This design was run with modified .lib files in place of the original ASAP7 PDK's. Gate delays, capacitances and power were changed (see the excerpt below), so these are not the results of the original ASAP7. The PDK's .lef, .gds and wire RC files are unchanged.

[src/rtl/cms_param_if.sv]
// rtl/cms_param_if.sv - request/sample/result bundle for the mean-square engine
`timescale 1ns/1ps
interface cms_param_if #(
   parameter int DW = 16
);
   localparam int RW = 2*DW+3;

   logic          start;
   logic [3:0]    log2n;
   logic [2*DW-1:0] y;
   logic [2*DW-1:0] y_hat;
   logic          next_number;
   logic          busy;
   logic          done;
   logic [RW-1:0] result;

   modport master (
      output start, log2n, y, y_hat,
      input  next_number, busy, done, result
   );

   modport slave (
      input  start, log2n, y, y_hat,
      output next_number, busy, done, result
   );
endinterface

[src/rtl/cms_param.sv]
// rtl/cms_param.sv - mean of |y - y_hat|^2 over 2^log2n samples; CMS_ROUND_EN selects round-half-up on the final divide
`timescale 1ns/1ps
module cms_param #(
   parameter int DW        = 16,
   parameter int MAX_LOG2N = 7
) (
   input  logic      clk,
   input  logic      reset,
   cms_param_if.slave bus
);
   localparam int RW = 2*DW+3;
   localparam int AW = RW + MAX_LOG2N;
   localparam int CW = MAX_LOG2N + 1;

   typedef enum logic [1:0] {IDLE, FETCH, DRAIN, DONE} state_t;

   state_t                 state, state_nx;
   logic [3:0]             ne, ne_req;
   logic [CW-1:0]          cnt, n_last;
   logic [1:0]             dcnt;
   logic                   v1, v2;
   logic signed [DW:0]     dr, di;
   logic signed [2*DW+1:0] pr, pi;
   logic [RW-1:0]          m;
   logic [AW-1:0]          acc;
   logic [RW-1:0]          res, res_nx;
   logic                   go;

   assign ne_req = (bus.log2n > 4'(MAX_LOG2N)) ? 4'(MAX_LOG2N) : bus.log2n;
   assign n_last = (CW'(1) << ne) - CW'(1);
   assign go     = (state == IDLE) && bus.start;
   assign pr     = dr * dr;
   assign pi     = di * di;
   assign bus.result = res;

   // state register
   always_ff @(posedge clk or negedge reset) begin
      if (!reset) state <= IDLE;
      else        state <= state_nx;
   end

   // next-state: DONE waits for start low so a held start cannot retrigger
   always_comb begin
      state_nx = state;
      case (state)
         IDLE:  if (bus.start)       state_nx = FETCH;
         FETCH: if (cnt == n_last)   state_nx = DRAIN;
         DRAIN: if (dcnt == 2'd3)    state_nx = DONE;
         DONE:  if (!bus.start)      state_nx = IDLE;
         default:                    state_nx = IDLE;
      endcase
   end

   // status outputs decoded from state
   always_comb begin
      bus.next_number = 1'b0;
      bus.busy        = 1'b0;
      bus.done        = 1'b0;
      case (state)
         FETCH: begin bus.next_number = 1'b1; bus.busy = 1'b1; end
         DRAIN: bus.busy = 1'b1;
         DONE:  bus.done = 1'b1;
         default: ;
      endcase
   end

   // run control: latch clamped Ne, count fetched samples and drain cycles
   always_ff @(posedge clk or negedge reset) begin
      if (!reset) begin
         ne   <= '0;
         cnt  <= '0;
         dcnt <= '0;
      end else begin
         if (go) begin
            ne  <= ne_req;
            cnt <= '0;
         end else if (state == FETCH) begin
            cnt <= cnt + CW'(1);
         end
         if (state == DRAIN) dcnt <= dcnt + 2'd1;
         else                dcnt <= '0;
      end
   end

   // stage 1: component differences, one bit wider so they never overflow
   always_ff @(posedge clk or negedge reset) begin
      if (!reset) begin
         dr <= '0;
         di <= '0;
         v1 <= 1'b0;
      end else begin
         v1 <= (state == FETCH);
         if (state == FETCH) begin
            dr <= {bus.y[2*DW-1], bus.y[2*DW-1:DW]} - {bus.y_hat[2*DW-1], bus.y_hat[2*DW-1:DW]};
            di <= {bus.y[DW-1], bus.y[DW-1:0]} - {bus.y_hat[DW-1], bus.y_hat[DW-1:0]};
         end
      end
   end

   // stage 2: exact squared magnitude; both squares are non-negative
   always_ff @(posedge clk or negedge reset) begin
      if (!reset) begin
         m  <= '0;
         v2 <= 1'b0;
      end else begin
         v2 <= v1;
         if (v1) m <= {1'b0, pr} + {1'b0, pi};
      end
   end

   // stage 3: accumulator sized so 2^MAX_LOG2N worst-case samples cannot wrap
   always_ff @(posedge clk or negedge reset) begin
      if (!reset)     acc <= '0;
      else if (go)    acc <= '0;
      else if (v2)    acc <= acc + AW'(m);
   end

`ifdef CMS_ROUND_EN
   logic [AW-1:0] half;

   // divide by N with round half up; Ne=0 adds nothing
   always_comb begin
      half = '0;
      if (ne != 4'd0) half = AW'(1) << (ne - 4'd1);
      res_nx = RW'((acc + half) >> ne);
   end
`else
   // divide by N with truncation
   always_comb begin
      res_nx = RW'(acc >> ne);
   end
`endif

   // result register: only written when a run completes, otherwise held
   always_ff @(posedge clk or negedge reset) begin
      if (!reset)                              res <= '0;
      else if (state == DRAIN && dcnt == 2'd3) res <= res_nx;
   end
endmodule
[src/flat_wrapper.sv]
// flat-port wrapper written by rule: the top's interface ports become plain ports
module cms_param_flat 
#(
   parameter int DW        = 16,
   parameter int MAX_LOG2N = 7
)
  (clk, reset, bus_start, bus_log2n, bus_y, bus_y_hat, bus_next_number, bus_busy, bus_done, bus_result);
  cms_param_if #(.DW(DW)) bus_i ();
  input  logic clk;
  input  logic reset;
  input wire logic [$bits(bus_i.start)-1:0] bus_start;
  input wire logic [$bits(bus_i.log2n)-1:0] bus_log2n;
  input wire logic [$bits(bus_i.y)-1:0] bus_y;
  input wire logic [$bits(bus_i.y_hat)-1:0] bus_y_hat;
  output wire logic [$bits(bus_i.next_number)-1:0] bus_next_number;
  output wire logic [$bits(bus_i.busy)-1:0] bus_busy;
  output wire logic [$bits(bus_i.done)-1:0] bus_done;
  output wire logic [$bits(bus_i.result)-1:0] bus_result;
  assign bus_i.start = bus_start;
  assign bus_i.log2n = bus_log2n;
  assign bus_i.y = bus_y;
  assign bus_i.y_hat = bus_y_hat;
  assign bus_next_number = bus_i.next_number;
  assign bus_busy = bus_i.busy;
  assign bus_done = bus_i.done;
  assign bus_result = bus_i.result;
  cms_param #(.DW(DW), .MAX_LOG2N(MAX_LOG2N)) u_core (.clk(clk), .reset(reset), .bus(bus_i));
endmodule
[config.mk]
export PLATFORM = asap7
export DESIGN_NAME = cms_param_flat
export DESIGN_NICKNAME = d
export VERILOG_FILES = /design/src/rtl/cms_param_if.sv /design/src/rtl/cms_param.sv /design/src/flat_wrapper.sv
export SDC_FILE = /design/constraint.sdc
export NUM_CORES = 2
export LEC_CHECK = 0
export ABC_AREA = 0
export ABC_CLOCK_PERIOD_IN_PS = 1465
export BUFFER_PORTS_ARGS = -buffer_cell BUFx2_ASAP7_75t_R
export CAP_MARGIN = 40
export CORE_MARGIN = 1
export CORE_UTILIZATION = 28
export CORNER = WC
export DETAILED_ROUTE_END_ITERATION = 16
export SLEW_MARGIN = 20
export SYNTH_ARGS = -nofsm -noshare
export SYNTH_HDL_FRONTEND = slang
export SYNTH_SLANG_ARGS = --single-unit
export WC_NLDM_LIB_FILES = /design/modified/asap7sc7p5t_AO_RVT_SS_nldm_211120.lib /design/modified/asap7sc7p5t_INVBUF_RVT_SS_nldm_220122.lib /design/modified/asap7sc7p5t_OA_RVT_SS_nldm_211120.lib /design/modified/asap7sc7p5t_SIMPLE_RVT_SS_nldm_211120.lib /design/modified/asap7sc7p5t_SEQ_RVT_SS_nldm_220123.lib
[constraint.sdc]
# times in ps, capacitances in fF
create_clock -name clk -period 1465 [get_ports clk]
set_clock_uncertainty 15 [all_clocks]
set_input_delay 293 -clock clk [delete_from_list [all_inputs] [get_ports clk]]
set_output_delay 293 -clock clk [all_outputs]
set_load 0.5 [all_outputs]
[asap7_excerpts/config.mk]
# Excerpt of asap7/config.mk
# A value set with ?= is a default, which the design's own settings replace.
export DONT_USE_CELLS          = *x1p*_ASAP7* *xp*_ASAP7*
export DONT_USE_CELLS          += SDF* ICG*
export PLACE_DENSITY ?= 0.60
export MIN_ROUTING_LAYER       ?= M2
export MIN_CLK_ROUTING_LAYER   ?= M4
export MAX_ROUTING_LAYER       ?= M7
[asap7_excerpts/tech.lef]
# Excerpt of asap7/lef/asap7_tech_1x_201209.lef
LAYER M1
  TYPE ROUTING ;
  DIRECTION VERTICAL ;
  PITCH 0.036 ;
  WIDTH 0.018 ;
END M1
LAYER M2
  TYPE ROUTING ;
  DIRECTION HORIZONTAL ;
  WIDTH 0.018 ;
  PITCH 0.045 0.036 ;
END M2
LAYER M3
  TYPE ROUTING ;
  DIRECTION VERTICAL ;
  PITCH 0.036 ;
  WIDTH 0.018 ;
END M3
LAYER M4
  TYPE ROUTING ;
  DIRECTION HORIZONTAL ;
  PITCH 0.048 ;
  WIDTH 0.024 ;
END M4
LAYER M5
  TYPE ROUTING ;
  DIRECTION VERTICAL ;
  PITCH 0.048 ;
  WIDTH 0.024 ;
END M5
LAYER M6
  TYPE ROUTING ;
  DIRECTION HORIZONTAL ;
  PITCH 0.064 ;
  WIDTH 0.032 ;
END M6
LAYER M7
  TYPE ROUTING ;
  DIRECTION VERTICAL ;
  PITCH 0.064 ;
  WIDTH 0.032 ;
  TYPE ROUTING ;
  DIRECTION VERTICAL ;
END M7
# Excerpt of asap7/lef/asap7sc7p5t_28_R_1x_220121a.lef
SITE asap7sc7p5t
  CLASS CORE ;
  SIZE 0.054 BY 0.270 ;
END asap7sc7p5t
[asap7_excerpts/setRC.tcl]
# Excerpt of asap7/setRC.tcl
# Resistance in kohm and capacitance in fF, per um of wire. Final timing uses extracted values instead.
set_layer_rc -layer M2 -resistance 4.62311E-02 -capacitance 1.84542E-01
set_layer_rc -layer M3 -resistance 3.63251E-02 -capacitance 1.53955E-01
set_layer_rc -layer M4 -resistance 2.03083E-02 -capacitance 1.89434E-01
set_layer_rc -layer M5 -resistance 1.93005E-02 -capacitance 1.71593E-01
set_layer_rc -layer M6 -resistance 1.18619E-02 -capacitance 1.76146E-01
set_layer_rc -layer M7 -resistance 1.25311E-02 -capacitance 1.47030E-01
set_wire_rc -signal -resistance 3.23151E-02 -capacitance 1.73323E-01
set_wire_rc -clock -resistance 5.13971E-02 -capacitance 1.44549E-01
[asap7_excerpts/modified/cells.lib]
/* modified .lib: these are not the original PDK's values */
/* Excerpt of the modified library that the flow read. It holds, for a selection of cell families,
   the type with the most total area after synthesis. It also covers part of the worst setup path
   after synthesis. Some of that path's arcs have their delay table, with only the index points near
   the path's slews and loads. Of an arc's conditions, only those that set its delay on the path are
   kept. The other tables are samples, cut to their first index points. All files have the units and
   conditions of the first. Everything else is left out. */
/* /design/modified/asap7sc7p5t_AO_RVT_SS_nldm_211120.lib (modified) */
library (asap7sc7p5t_AO_RVT_SS_nldm_211120) {
  delay_model : table_lookup;
  capacitive_load_unit (1,ff);
  leakage_power_unit : "1pW";
  time_unit : "1ps";
  voltage_unit : "1V";
  nom_voltage : 0.63;
  lu_table_template (delay_template_7x7_x1) {
    variable_1 : input_net_transition;
    variable_2 : total_output_net_capacitance;
  }
  cell (AO21x1_ASAP7_75t_R) {
    area : 0.08748;
    leakage_power () {
      value : 1818.95;
    }
    pin (Y) {
      direction : output;
      function : "(A1 * A2) + (B)";
      max_capacitance : 46.08;
      timing () {
        related_pin : "A1";
        timing_sense : positive_unate;
        timing_type : combinational;
        cell_rise (delay_template_7x7_x1) {
          index_1 ("40, 80, 160");
          index_2 ("1.44, 2.88");
          values ( \
            "39.7125, 49.8598", \
            "46.5703, 56.8758", \
            "56.3646, 66.8161" \
          );
        }
      }
    }
    pin (A1) {
      direction : input;
      capacitance : 0.565957;
    }
    pin (A2) {
      direction : input;
      capacitance : 0.581077;
    }
    pin (B) {
      direction : input;
      capacitance : 0.582055;
    }
  }
}
/* /design/modified/asap7sc7p5t_INVBUF_RVT_SS_nldm_220122.lib (modified) */
library (asap7sc7p5t_INVBUF_RVT_SS_nldm_211120) {
  lu_table_template (delay_template_7x7_x1) {
    variable_1 : input_net_transition;
    variable_2 : total_output_net_capacitance;
  }
  cell (BUFx2_ASAP7_75t_R) {
    area : 0.0729;
    leakage_power () {
      value : 1961.34;
    }
    pin (Y) {
      direction : output;
      function : "A";
      max_capacitance : 92.16;
      timing () {
        related_pin : "A";
        timing_sense : positive_unate;
        timing_type : combinational;
        cell_fall (delay_template_7x7_x1) {
          index_1 ("10, 20, 40");
          index_2 ("1.44, 2.88, 5.76, 11.52");
          values ( \
            "27.5817, 31.9359, 39.3721, 52.9799", \
            "30.9809, 35.3506, 42.7768, 56.4086", \
            "37.5898, 41.9668, 49.3634, 62.8539" \
          );
        }
      }
    }
    pin (A) {
      direction : input;
      capacitance : 0.450785;
    }
  }
  cell (INVx1_ASAP7_75t_R) {
    area : 0.04374;
    leakage_power () {
      value : 643.514;
    }
    pin (Y) {
      direction : output;
      function : "!A";
      max_capacitance : 46.08;
      timing () {
        related_pin : "A";
        timing_sense : negative_unate;
        timing_type : combinational;
        cell_rise (delay_template_7x7_x1) {
          index_1 ("5, 10, 20");
          index_2 ("0.72, 1.44, 2.88");
          values ( \
            "9.24051, 13.5997, 22.2072", \
            "10.8861, 15.2753, 23.8927", \
            "14.1453, 18.6268, 27.2635" \
          );
        }
      }
    }
    pin (A) {
      direction : input;
      capacitance : 0.4688;
    }
  }
}
/* /design/modified/asap7sc7p5t_OA_RVT_SS_nldm_211120.lib (modified) */
library (asap7sc7p5t_OA_RVT_SS_nldm_211120) {
  lu_table_template (delay_template_7x7_x1) {
    variable_1 : input_net_transition;
    variable_2 : total_output_net_capacitance;
  }
  cell (OA21x2_ASAP7_75t_R) {
    area : 0.10206;
    leakage_power () {
      value : 1497.41;
    }
    pin (Y) {
      direction : output;
      function : "(A1 * B) + (A2 * B)";
      max_capacitance : 92.16;
      timing () {
        related_pin : "B";
        timing_sense : positive_unate;
        timing_type : combinational;
        when : "(A1 * !A2)";
        cell_rise (delay_template_7x7_x1) {
          index_1 ("20, 40");
          index_2 ("1.44, 2.88");
          values ( \
            "23.9618, 27.9016", \
            "27.3275, 31.265" \
          );
        }
      }
    }
    pin (A1) {
      direction : input;
      capacitance : 0.502745;
    }
    pin (A2) {
      direction : input;
      capacitance : 0.532066;
    }
    pin (B) {
      direction : input;
      capacitance : 0.520976;
    }
  }
}
/* /design/modified/asap7sc7p5t_SIMPLE_RVT_SS_nldm_211120.lib (modified) */
library (asap7sc7p5t_SIMPLE_RVT_SS_nldm_211120) {
  lu_table_template (delay_template_7x7_x1) {
    variable_1 : input_net_transition;
    variable_2 : total_output_net_capacitance;
  }
  power_lut_template (power_template_7x7_x1) {
    variable_1 : input_transition_time;
    variable_2 : total_output_net_capacitance;
  }
  cell (AND2x2_ASAP7_75t_R) {
    area : 0.08748;
    leakage_power () {
      value : 1874.52;
    }
    pin (Y) {
      direction : output;
      function : "(A * B)";
      max_capacitance : 92.16;
    }
    pin (A) {
      direction : input;
      capacitance : 0.487771;
    }
    pin (B) {
      direction : input;
      capacitance : 0.534523;
    }
  }
  cell (AND3x1_ASAP7_75t_R) {
    area : 0.08748;
    pin (Y) {
      direction : output;
      function : "(A * B * C)";
      max_capacitance : 46.08;
      timing () {
        related_pin : "B";
        timing_sense : positive_unate;
        timing_type : combinational;
        cell_rise (delay_template_7x7_x1) {
          index_1 ("20, 40");
          index_2 ("0.72, 1.44, 2.88");
          values ( \
            "36.9878, 42.8037, 52.9561", \
            "41.6584, 47.4428, 57.579" \
          );
        }
      }
    }
    pin (A) {
      direction : input;
      capacitance : 0.598048;
    }
    pin (B) {
      direction : input;
      capacitance : 0.557135;
    }
    pin (C) {
      direction : input;
      capacitance : 0.556274;
    }
  }
  cell (FAx1_ASAP7_75t_R) {
    area : 0.20412;
    leakage_power () {
      value : 3017.77;
    }
    pin (CON) {
      direction : output;
      function : "(!A * !B) + (!A * !CI) + (!B * !CI)";
      max_capacitance : 46.08;
      timing () {
        related_pin : "A";
        timing_sense : negative_unate;
        timing_type : combinational;
        when : "(B * !CI)";
        cell_rise (delay_template_7x7_x1) {
          index_1 ("10, 20, 40");
          index_2 ("1.44, 2.88, 5.76");
          values ( \
            "31.2257, 45.6232, 74.2953", \
            "33.5874, 47.9714, 76.6808", \
            "37.7778, 52.1914, 80.9983" \
          );
        }
      }
      internal_power () {
        related_pin : "CI";
        when : "(!A * B)";
        rise_power (power_template_7x7_x1) {
          index_1 ("5, 10");
          index_2 ("0.72, 1.44, 2.88");
          values ( \
            "0.15747, 0.15803, 0.158769", \
            "0.15651, 0.157478, 0.158401" \
          );
        }
      }
    }
    pin (SN) {
      direction : output;
      function : "(A * B * !CI) + (A * !B * CI) + (!A * B * CI) + (!A * !B * !CI)";
      max_capacitance : 46.08;
    }
    pin (A) {
      direction : input;
      capacitance : 1.21062;
    }
    pin (B) {
      direction : input;
      capacitance : 1.32463;
    }
    pin (CI) {
      direction : input;
      capacitance : 1.00519;
    }
  }
  cell (NAND2x1_ASAP7_75t_R) {
    area : 0.08748;
    leakage_power () {
      value : 601.741;
    }
    pin (Y) {
      direction : output;
      function : "(!A) + (!B)";
      max_capacitance : 46.08;
      timing () {
        related_pin : "A";
        timing_sense : negative_unate;
        timing_type : combinational;
        cell_rise (delay_template_7x7_x1) {
          index_1 ("5, 10");
          index_2 ("0.72, 1.44, 2.88");
          values ( \
            "15.7, 20.6783, 30.4251", \
            "17.4246, 22.4456, 32.2328" \
          );
        }
      }
    }
    pin (A) {
      direction : input;
      capacitance : 0.665927;
    }
    pin (B) {
      direction : input;
      capacitance : 0.6656;
    }
  }
  cell (NOR2x1_ASAP7_75t_R) {
    area : 0.08748;
    leakage_power () {
      value : 1447.21;
    }
    pin (Y) {
      direction : output;
      function : "(!A * !B)";
      max_capacitance : 46.08;
      timing () {
        related_pin : "A";
        timing_sense : negative_unate;
        timing_type : combinational;
        cell_rise (delay_template_7x7_x1) {
          index_1 ("5, 10");
          index_2 ("0.72, 1.44");
          values ( \
            "12.9686, 17.2932", \
            "14.4864, 18.8431" \
          );
        }
      }
    }
    pin (A) {
      direction : input;
      capacitance : 0.864989;
    }
    pin (B) {
      direction : input;
      capacitance : 0.879202;
    }
  }
  cell (OR2x2_ASAP7_75t_R) {
    area : 0.08748;
    leakage_power () {
      value : 1443.64;
    }
    pin (Y) {
      direction : output;
      function : "(A) + (B)";
      max_capacitance : 92.16;
    }
    pin (A) {
      direction : input;
      capacitance : 0.340584;
    }
    pin (B) {
      direction : input;
      capacitance : 0.350511;
    }
  }
  cell (OR3x1_ASAP7_75t_R) {
    area : 0.08748;
    pin (Y) {
      direction : output;
      function : "(A) + (B) + (C)";
      max_capacitance : 46.08;
      timing () {
        related_pin : "A";
        timing_sense : positive_unate;
        timing_type : combinational;
        cell_fall (delay_template_7x7_x1) {
          index_1 ("10, 20, 40, 80");
          index_2 ("0.72, 1.44");
          values ( \
            "39.7824, 45.1429", \
            "41.9299, 47.2891", \
            "47.3073, 52.6333", \
            "56.4417, 62.2167" \
          );
        }
      }
    }
    pin (A) {
      direction : input;
      capacitance : 0.395409;
    }
    pin (B) {
      direction : input;
      capacitance : 0.36785;
    }
    pin (C) {
      direction : input;
      capacitance : 0.368225;
    }
  }
  cell (TIEHIx1_ASAP7_75t_R) {
    area : 0.04374;
    leakage_power () {
      value : 1.37679;
    }
    pin (H) {
      direction : output;
      function : "1";
    }
  }
  cell (XNOR2x2_ASAP7_75t_R) {
    area : 0.16038;
    leakage_power () {
      value : 3607.96;
    }
    pin (Y) {
      direction : output;
      function : "(A * B) + (!A * !B)";
      max_capacitance : 92.16;
      internal_power () {
        related_pin : "B";
        when : "!A";
        rise_power (power_template_7x7_x1) {
          index_1 ("5, 10");
          index_2 ("1.44, 2.88, 5.76");
          values ( \
            "0.216339, 0.219425, 0.222413", \
            "0.214359, 0.217381, 0.22038" \
          );
        }
      }
    }
    pin (A) {
      direction : input;
      capacitance : 0.730775;
    }
    pin (B) {
      direction : input;
      capacitance : 0.695621;
    }
  }
  cell (XOR2x2_ASAP7_75t_R) {
    area : 0.16038;
    pin (Y) {
      direction : output;
      function : "(A * !B) + (!A * B)";
      max_capacitance : 92.16;
      timing () {
        related_pin : "B";
        timing_sense : negative_unate;
        timing_type : combinational;
        when : "A";
        cell_fall (delay_template_7x7_x1) {
          index_1 ("20, 40, 80");
          index_2 ("1.44, 2.88, 5.76");
          values ( \
            "31.1445, 34.4054, 39.9969", \
            "34.3953, 37.658, 43.2424", \
            "39.0491, 42.3166, 47.9063" \
          );
        }
      }
    }
    pin (A) {
      direction : input;
      capacitance : 0.686277;
    }
    pin (B) {
      direction : input;
      capacitance : 0.729936;
    }
  }
}
/* /design/modified/asap7sc7p5t_SEQ_RVT_SS_nldm_220123.lib (modified) */
library (asap7sc7p5t_SEQ_RVT_SS_nldm_220123) {
  lu_table_template (delay_template_7x7) {
    variable_1 : input_net_transition;
    variable_2 : total_output_net_capacitance;
  }
  power_lut_template (passive_power_template_7x1) {
    variable_1 : input_transition_time;
  }
  cell (DFFASRHQNx1_ASAP7_75t_R) {
    area : 0.37908;
    leakage_power () {
      value : 3563.91;
    }
    pin (QN) {
      direction : output;
      function : "IQN";
      max_capacitance : 46.08;
      timing () {
        related_pin : "CLK";
        timing_sense : non_unate;
        timing_type : rising_edge;
        cell_fall (delay_template_7x7) {
          index_1 ("5, 10");
          index_2 ("0.72, 1.44");
          values ( \
            "47.4037, 52.9221", \
            "48.4847, 54.0154" \
          );
        }
      }
    }
    pin (CLK) {
      direction : input;
      capacitance : 0.442662;
      internal_power () {
        when : "(!D * !RESETN * !SETN * !QN)";
        rise_power (passive_power_template_7x1) {
          index_1 ("5, 10, 20");
          values ( \
            "0.178305, 0.176985, 0.174893" \
          );
        }
      }
    }
    pin (D) {
      direction : input;
      capacitance : 0.538367;
    }
    pin (RESETN) {
      direction : input;
      capacitance : 0.718106;
    }
    pin (SETN) {
      direction : input;
      capacitance : 1.04694;
    }
    ff (IQN,IQNN) {
      clear : "!SETN";
      clocked_on : "CLK";
      next_state : "!D";
      preset : "!RESETN";
    }
  }
}
Results with the modified .lib:
; ---- Cells and area after synthesis, for the excerpt's cell types
[synth_cells_by_type]
columns = cell_type, n, total_area_um2
row1 = FAx1, 359, 73.279
row2 = DFFASRHQNx1, 163, 61.790
row3 = XNOR2x2, 351, 56.293
row4 = XOR2x2, 205, 32.878
row5 = INVx1, 748, 32.718
row6 = NOR2x1, 290, 25.369
row7 = AO21x1, 233, 20.383
row8 = AND2x2, 199, 17.409
row9 = BUFx2, 223, 16.257
row10 = NAND2x1, 161, 14.084
row11 = OA21x2, 137, 13.982
row12 = OR2x2, 146, 12.772
row13 = AND3x1, 89, 7.786
row14 = OR3x1, 83, 7.261
row15 = TIEHIx1, 1, 0.044
row16 = other types (34), 612, 80.715
row17 = total, 4000, 473.019

; ---- Cell delays on the worst setup path before layout
; OpenSTA, ideal clock, no wires.
[synth_launch]
kind = reg2reg
launch_clock_arrival_ps = 0.0
[synth_path_arcs]
columns = cell_type, pins, edges, in_slew_ps, fanout, load_cap_fF, arc_delay_ps, t_out_ps
row1 = DFFASRHQNx1, CLK -> QN, rise -> fall, 0.0, 1, 1.00, 48.4, 48.4
row2 = BUFx6f, A -> Y, fall -> fall, 22.9, 9, 5.43, 30.8, 79.3
row3 = BUFx2, A -> Y, fall -> fall, 15.6, 10, 5.68, 41.1, 120.3
row4 = BUFx2, A -> Y, fall -> fall, 33.0, 10, 5.93, 47.5, 167.8
row5 = BUFx2, A -> Y, fall -> fall, 34.3, 10, 6.29, 48.7, 216.5
row6 = OR2x2, A -> Y, fall -> fall, 35.9, 1, 0.45, 38.5, 255.0
row7 = BUFx2, A -> Y, fall -> fall, 12.6, 1, 1.21, 27.8, 282.8
row8 = FAx1, A -> CON, fall -> rise, 13.0, 6, 3.24, 49.9, 332.7
row9 = OA211x2, A1 -> Y, rise -> rise, 94.9, 1, 0.58, 39.6, 372.3
row10 = AO21x1, B -> Y, rise -> rise, 12.8, 1, 1.00, 25.6, 398.0
row11 = FAx1, CI -> SN, rise -> fall, 22.6, 2, 1.55, 67.5, 465.5
row12 = XOR2x2, A -> Y, fall -> rise, 47.1, 1, 1.32, 43.0, 508.5
row13 = (+8 left out), n/a, n/a, n/a, n/a, n/a, n/a, n/a
row14 = OA21x2, B -> Y, rise -> rise, 39.0, 3, 2.01, 28.7, 871.0
row15 = AO21x1, A2 -> Y, rise -> rise, 15.8, 4, 2.43, 41.7, 912.6
row16 = AO21x1, A1 -> Y, rise -> rise, 42.6, 3, 1.86, 43.1, 955.8
row17 = XOR2x2, B -> Y, rise -> fall, 35.0, 3, 1.56, 33.9, 989.6
row18 = XOR2x2, A -> Y, fall -> rise, 14.0, 5, 2.71, 40.2, 1029.8
row19 = AND3x1, B -> Y, rise -> rise, 20.6, 3, 1.59, 44.0, 1073.8
row20 = AND5x1, C -> Y, rise -> rise, 31.9, 1, 0.36, 59.2, 1133.0
row21 = OR4x1, C -> Y, rise -> rise, 20.3, 2, 1.23, 28.8, 1161.8
row22 = AO221x1, B2 -> Y, rise -> rise, 22.4, 4, 3.09, 57.9, 1219.7
row23 = AOI211x1, A2 -> Y, rise -> fall, 55.7, 1, 0.39, 34.9, 1254.7
row24 = OR3x1, A -> Y, fall -> fall, 35.6, 1, 0.45, 44.1, 1298.8
row25 = BUFx2, A -> Y, fall -> fall, 15.8, 1, 0.53, 26.8, 1325.6
[synth_path_end]
arrival_time_ps = 1325.6
required_time_ps = 1443.5
setup_slack_ps = 117.9

Results with the modified .lib:
==> metrics.log <==
INFO  metric worst_ep_arrival_time = 1423 ps
INFO  metric clkTransAtPathRegs = 22 ps
INFO  metric detail_route.wirelength = 10200 um
INFO  metric crit_path_start = u_core.dr[5]
INFO  metric ys_ff_latch = 163
INFO  metric antenna_cells_inserted = 0
INFO  metric routed_via_density = 7.21
INFO  metric place.gp.congestion = 0.586
INFO  metric cts_max_path_buffers = 2
INFO  metric largest_net_degree_at_the_start_of_global_routing = 94
INFO  metric ctsResizeCount = 0
INFO  metric root_buffer = BUFx8_ASAP7_75t_R
INFO  metric register_to_register_path_setup_slack = 126 ps
INFO  metric floorplan.io_pins = 109
INFO  metric nNetsFinal = 4547
INFO  metric tightestPinTransition = 203 ps
INFO  metric post_drt_wl_per_cell = 2.26 um
INFO  metric xor_and_xnor_area_share_after_synthesis = 18.9%
INFO  metric relSlewSlack = 36.6%
INFO  metric detailedRoute.firstPassIterationCount = 4
INFO  metric number_of_buffers_created_by_cts = 17
INFO  metric classification_of_the_worst_setup_path = reg -> reg
INFO  metric m2Wirelength = 4230 um
INFO  metric combinational_family_with_the_most_area_after_synthesis = adder cells
INFO  metric die_y = 43.1 um
INFO  metric synth_fa_ha_area_share = 21.9%
INFO  metric synth-compound-area-share = 16.4%
INFO  metric final_design_area_no_fill = 496 sq um
INFO  metric ctsHoldBuffers = 0
INFO  metric result_of_the_run = finished, final reports clean
INFO  metric post-synth-top-area-fraction = 15.5%
INFO  metric dpl_cell_area = 487 sq um
INFO  metric die_w = 43.1 um
INFO  metric cp.required = 1550 ps
INFO  metric port-buffer-count = 108
INFO  metric startpoint_type = flop
INFO  metric synth_area = 473 sq um
INFO  metric worstSetupEndpointType = flop
INFO  metric rr_endpoint = u_core.m[33]
INFO  metric fillCellCount = 7595
INFO  metric yosysWarnings = 1
INFO  metric post_synth_main_area_contributors = FAx1_ASAP7_75t_R 15%, DFFASRHQNx1_ASAP7_75t_R 13%, XNOR2x2_ASAP7_75t_R 12%
INFO  metric grt_pass1_wl = 16000 um
INFO  metric regToRegStartpoint = u_core.dr[5]
INFO  metric tritoncts = done
INFO  metric cell_row_count = 151
INFO  metric htree_num_levels = 4
INFO  metric cts_num_sinks = 163
INFO  metric post-route-min-period = 1339 ps
INFO  metric post-place-cells = 4472
INFO  metric worst_setup_path_endpoint = u_core.m[33]
INFO  metric final_non_filler_cells = 4507
INFO  metric count_of_antenna_violating_nets_left_after_detailed_routing = 0
INFO  metric fmax = 747 MHz
INFO  metric yosys_most_used_dff = DFFASRHQNx1_ASAP7_75t_R
INFO  metric gr-total-overflow = 0
INFO  metric synth.avg_cell_area = 0.118 sq um
INFO  metric clk-insertion-delay-late = 117 ps
INFO  metric finalHoldViolCount = 0
INFO  metric hold_ws = 39.4 ps
INFO  metric fin_tns_setup = 0 ps
INFO  metric timing.reg2reg.worst_path_depth = 27
INFO  metric cts_setup_buffers = 0
INFO  metric detail_route.drc_violations = 0
INFO  metric synth.lib_cells_used.distinct = 49
INFO  metric area_of_the_die = 0.00186 sq mm
INFO  metric path_max_fanout = 19
INFO  metric synth_simple_gate_area_share = 19.1%
INFO  metric first_global_vias = 29848
INFO  metric ys_async_sr_fraction = 100%
INFO  metric grt_setup_unrepaired = false
INFO  metric final_min_period_over_clock_period = 91.4%
INFO  metric detailed_place_hpwl = 8480 um
INFO  metric routed-via-count = 32489
INFO  metric synth.yosys.seq_area_share = 13.1%
INFO  metric drv_slew = 0
INFO  metric first_iter_violations = 875
INFO  metric layout-area-overhead-vs-synth = 4.92%
INFO  metric grt_usage = 6.64%
INFO  metric synth_top_cell_by_area = FAx1_ASAP7_75t_R
INFO  metric initial_utilization = 28.3%
INFO  metric worstHoldPathType = reg -> reg
INFO  metric design.core.area = 0.00167 sq mm
INFO  metric wl_m4 = 968 um
INFO  metric timing.final.setup_violations = 0
INFO  metric routed_length_on_m3 = 4920 um
INFO  metric number_of_max_cap_violations = 0
INFO  metric share_of_final_layout_standard_cells_stronger_than_drive_strength_1 = 39.1%
INFO  metric synthCells = 4000
-- cells by family (layout without fill, tap and decap cells) --
kind of cell,after synthesis,count (layout)
AOI/OAI and AO/OA,692,692
xor gates and xnor gates,558,558
adders and majority gates,591,591
buffers and inverters,979,946
DFF,163,163
other,1,163
and+or+nand+nor,1016,1016
-- state kept, by name, indices dropped and copies added, names as in the netlist --
signal             cells
u_core.state           2
u_core.di             17
u_core.v2              1
u_core.bus.result     35
u_core.cnt             8
u_core.acc            42
u_core.dr             17
u_core.ne              3
u_core.v1              1
u_core.m              35
u_core.dcnt            2
-- cells in the mapped netlist, drive strengths merged, types with 4 or more instances --
cell type	n
INV	750
FA	359
XNOR2	353
NOR2	290
AO21	236
MAJ	232
BUF	229
XOR2	205
AND2	199
DFFASRHQN	163
NAND2	161
OR2	146
OA21	137
OA211	92
AND3	89
OR3	83
OAI21	50
AOI21	42
AO221	20
OAI22	17
AO32	15
OR4	15
AO22	14
AOI211	12
OA33	12
AND4	11
OA22	10
AO31	8
NOR3	8
NAND3	7
OA31	7
AND5	6
AOI221	5
AOI22	5
AO211	4
-- worst min path at each step --
stage / from / slack [ps] / end / cells past startpoint
2_1_floorplan: u_core.m[1] / 32 / u_core.m[1] / 1
3_3_place_gp: u_core.m[1] / 38 / u_core.m[1] / 1
3_5_place_dp: u_core.m[1] / 40 / u_core.m[1] / 1
4_1_cts: u_core.m[1] / 40 / u_core.m[1] / 1
5_1_grt: u_core.m[20] / 42 / u_core.m[20] / 1
6_report: u_core.m[20] / 39 / u_core.m[20] / 1
-- cell usage in the layout (no fill, tap or decap), drive strengths merged, types with 6 or more instances in the layout --
cell type	instances
AO221	20
OR2	146
OA21	137
TIEHI	163
XNOR2	353
NAND3	7
OR3	83
AO22	14
AND3	89
AND2	199
OA211	92
AND4	11
AOI211	12
MAJ	232
OA31	7
OAI22	17
INV	759
DFFASRHQN	163
AO21	236
FA	359
OR4	15
NOR2	290
NOR3	8
OAI21	50
NAND2	161
BUF	182
AO31	8
AND5	6
OA22	10
OA33	12
AO32	15
XOR2	205
AOI21	42
-- stage by stage --
step / util (%) / setup slack, ps
floorplan: - / 118
CTS: 29.6 / 128
global route: 29.7 / 54.9
detailed placement: 29.1 / 137
global placement: 29.1 / 139
finish: 29.7 / 126
-- final cells by class --
class	count	area, sq um	area share (%)
multi-input combinational	2857	361	72.8
sequential	163	61.8	12.5
inverter	750	32.9	6.62
timing repair buffer	165	14.1	2.84
tap	378	11.0	2.22
tie	163	7.13	1.44
clock buffer	17	5.31	1.07
clock inverter	14	2.62	0.529
-- routing by layer --
metal / up-vias / share of wire, % / track usage [%]
M1: 11876 / - / -
M2: 18975 / 42 / 17.2
M3: 1584 / 48 / 13.1
M4: 54 / 9.5 / 1.54
M5: 0 / 0.54 / 0.462
M6: 0 / 0 / 0
M7: - / 0 / 0
-- worst max-delay path, cell delays in order (launching register included) --
cell and delay [ps]:
DFFASRHQNx1_ASAP7_75t_R 94, BUFx3_ASAP7_75t_R 76, NOR2x1_ASAP7_75t_R 36, FAx1_ASAP7_75t_R 80
INVx1_ASAP7_75t_R 29, FAx1_ASAP7_75t_R 48, INVx1_ASAP7_75t_R 19, FAx1_ASAP7_75t_R 47
INVx1_ASAP7_75t_R 21, FAx1_ASAP7_75t_R 44, INVx1_ASAP7_75t_R 19, FAx1_ASAP7_75t_R 44
INVx1_ASAP7_75t_R 20, FAx1_ASAP7_75t_R 142, AO21x1_ASAP7_75t_R 59, OR3x1_ASAP7_75t_R 44
OA211x2_ASAP7_75t_R 37, AO211x2_ASAP7_75t_R 40, OA211x2_ASAP7_75t_R 36, OA21x2_ASAP7_75t_R 29
OR3x1_ASAP7_75t_R 44, NAND2x1_ASAP7_75t_R 19, XNOR2x2_ASAP7_75t_R 44, XOR2x2_ASAP7_75t_R 45
AND3x1_ASAP7_75t_R 44, AO221x1_ASAP7_75t_R 64, AOI211x1_ASAP7_75t_R 39, OR3x1_ASAP7_75t_R 46
Power is left out: the tool's default activity adds up to more than one toggle a clock period on the data nets, which glitch-free logic cannot reach.
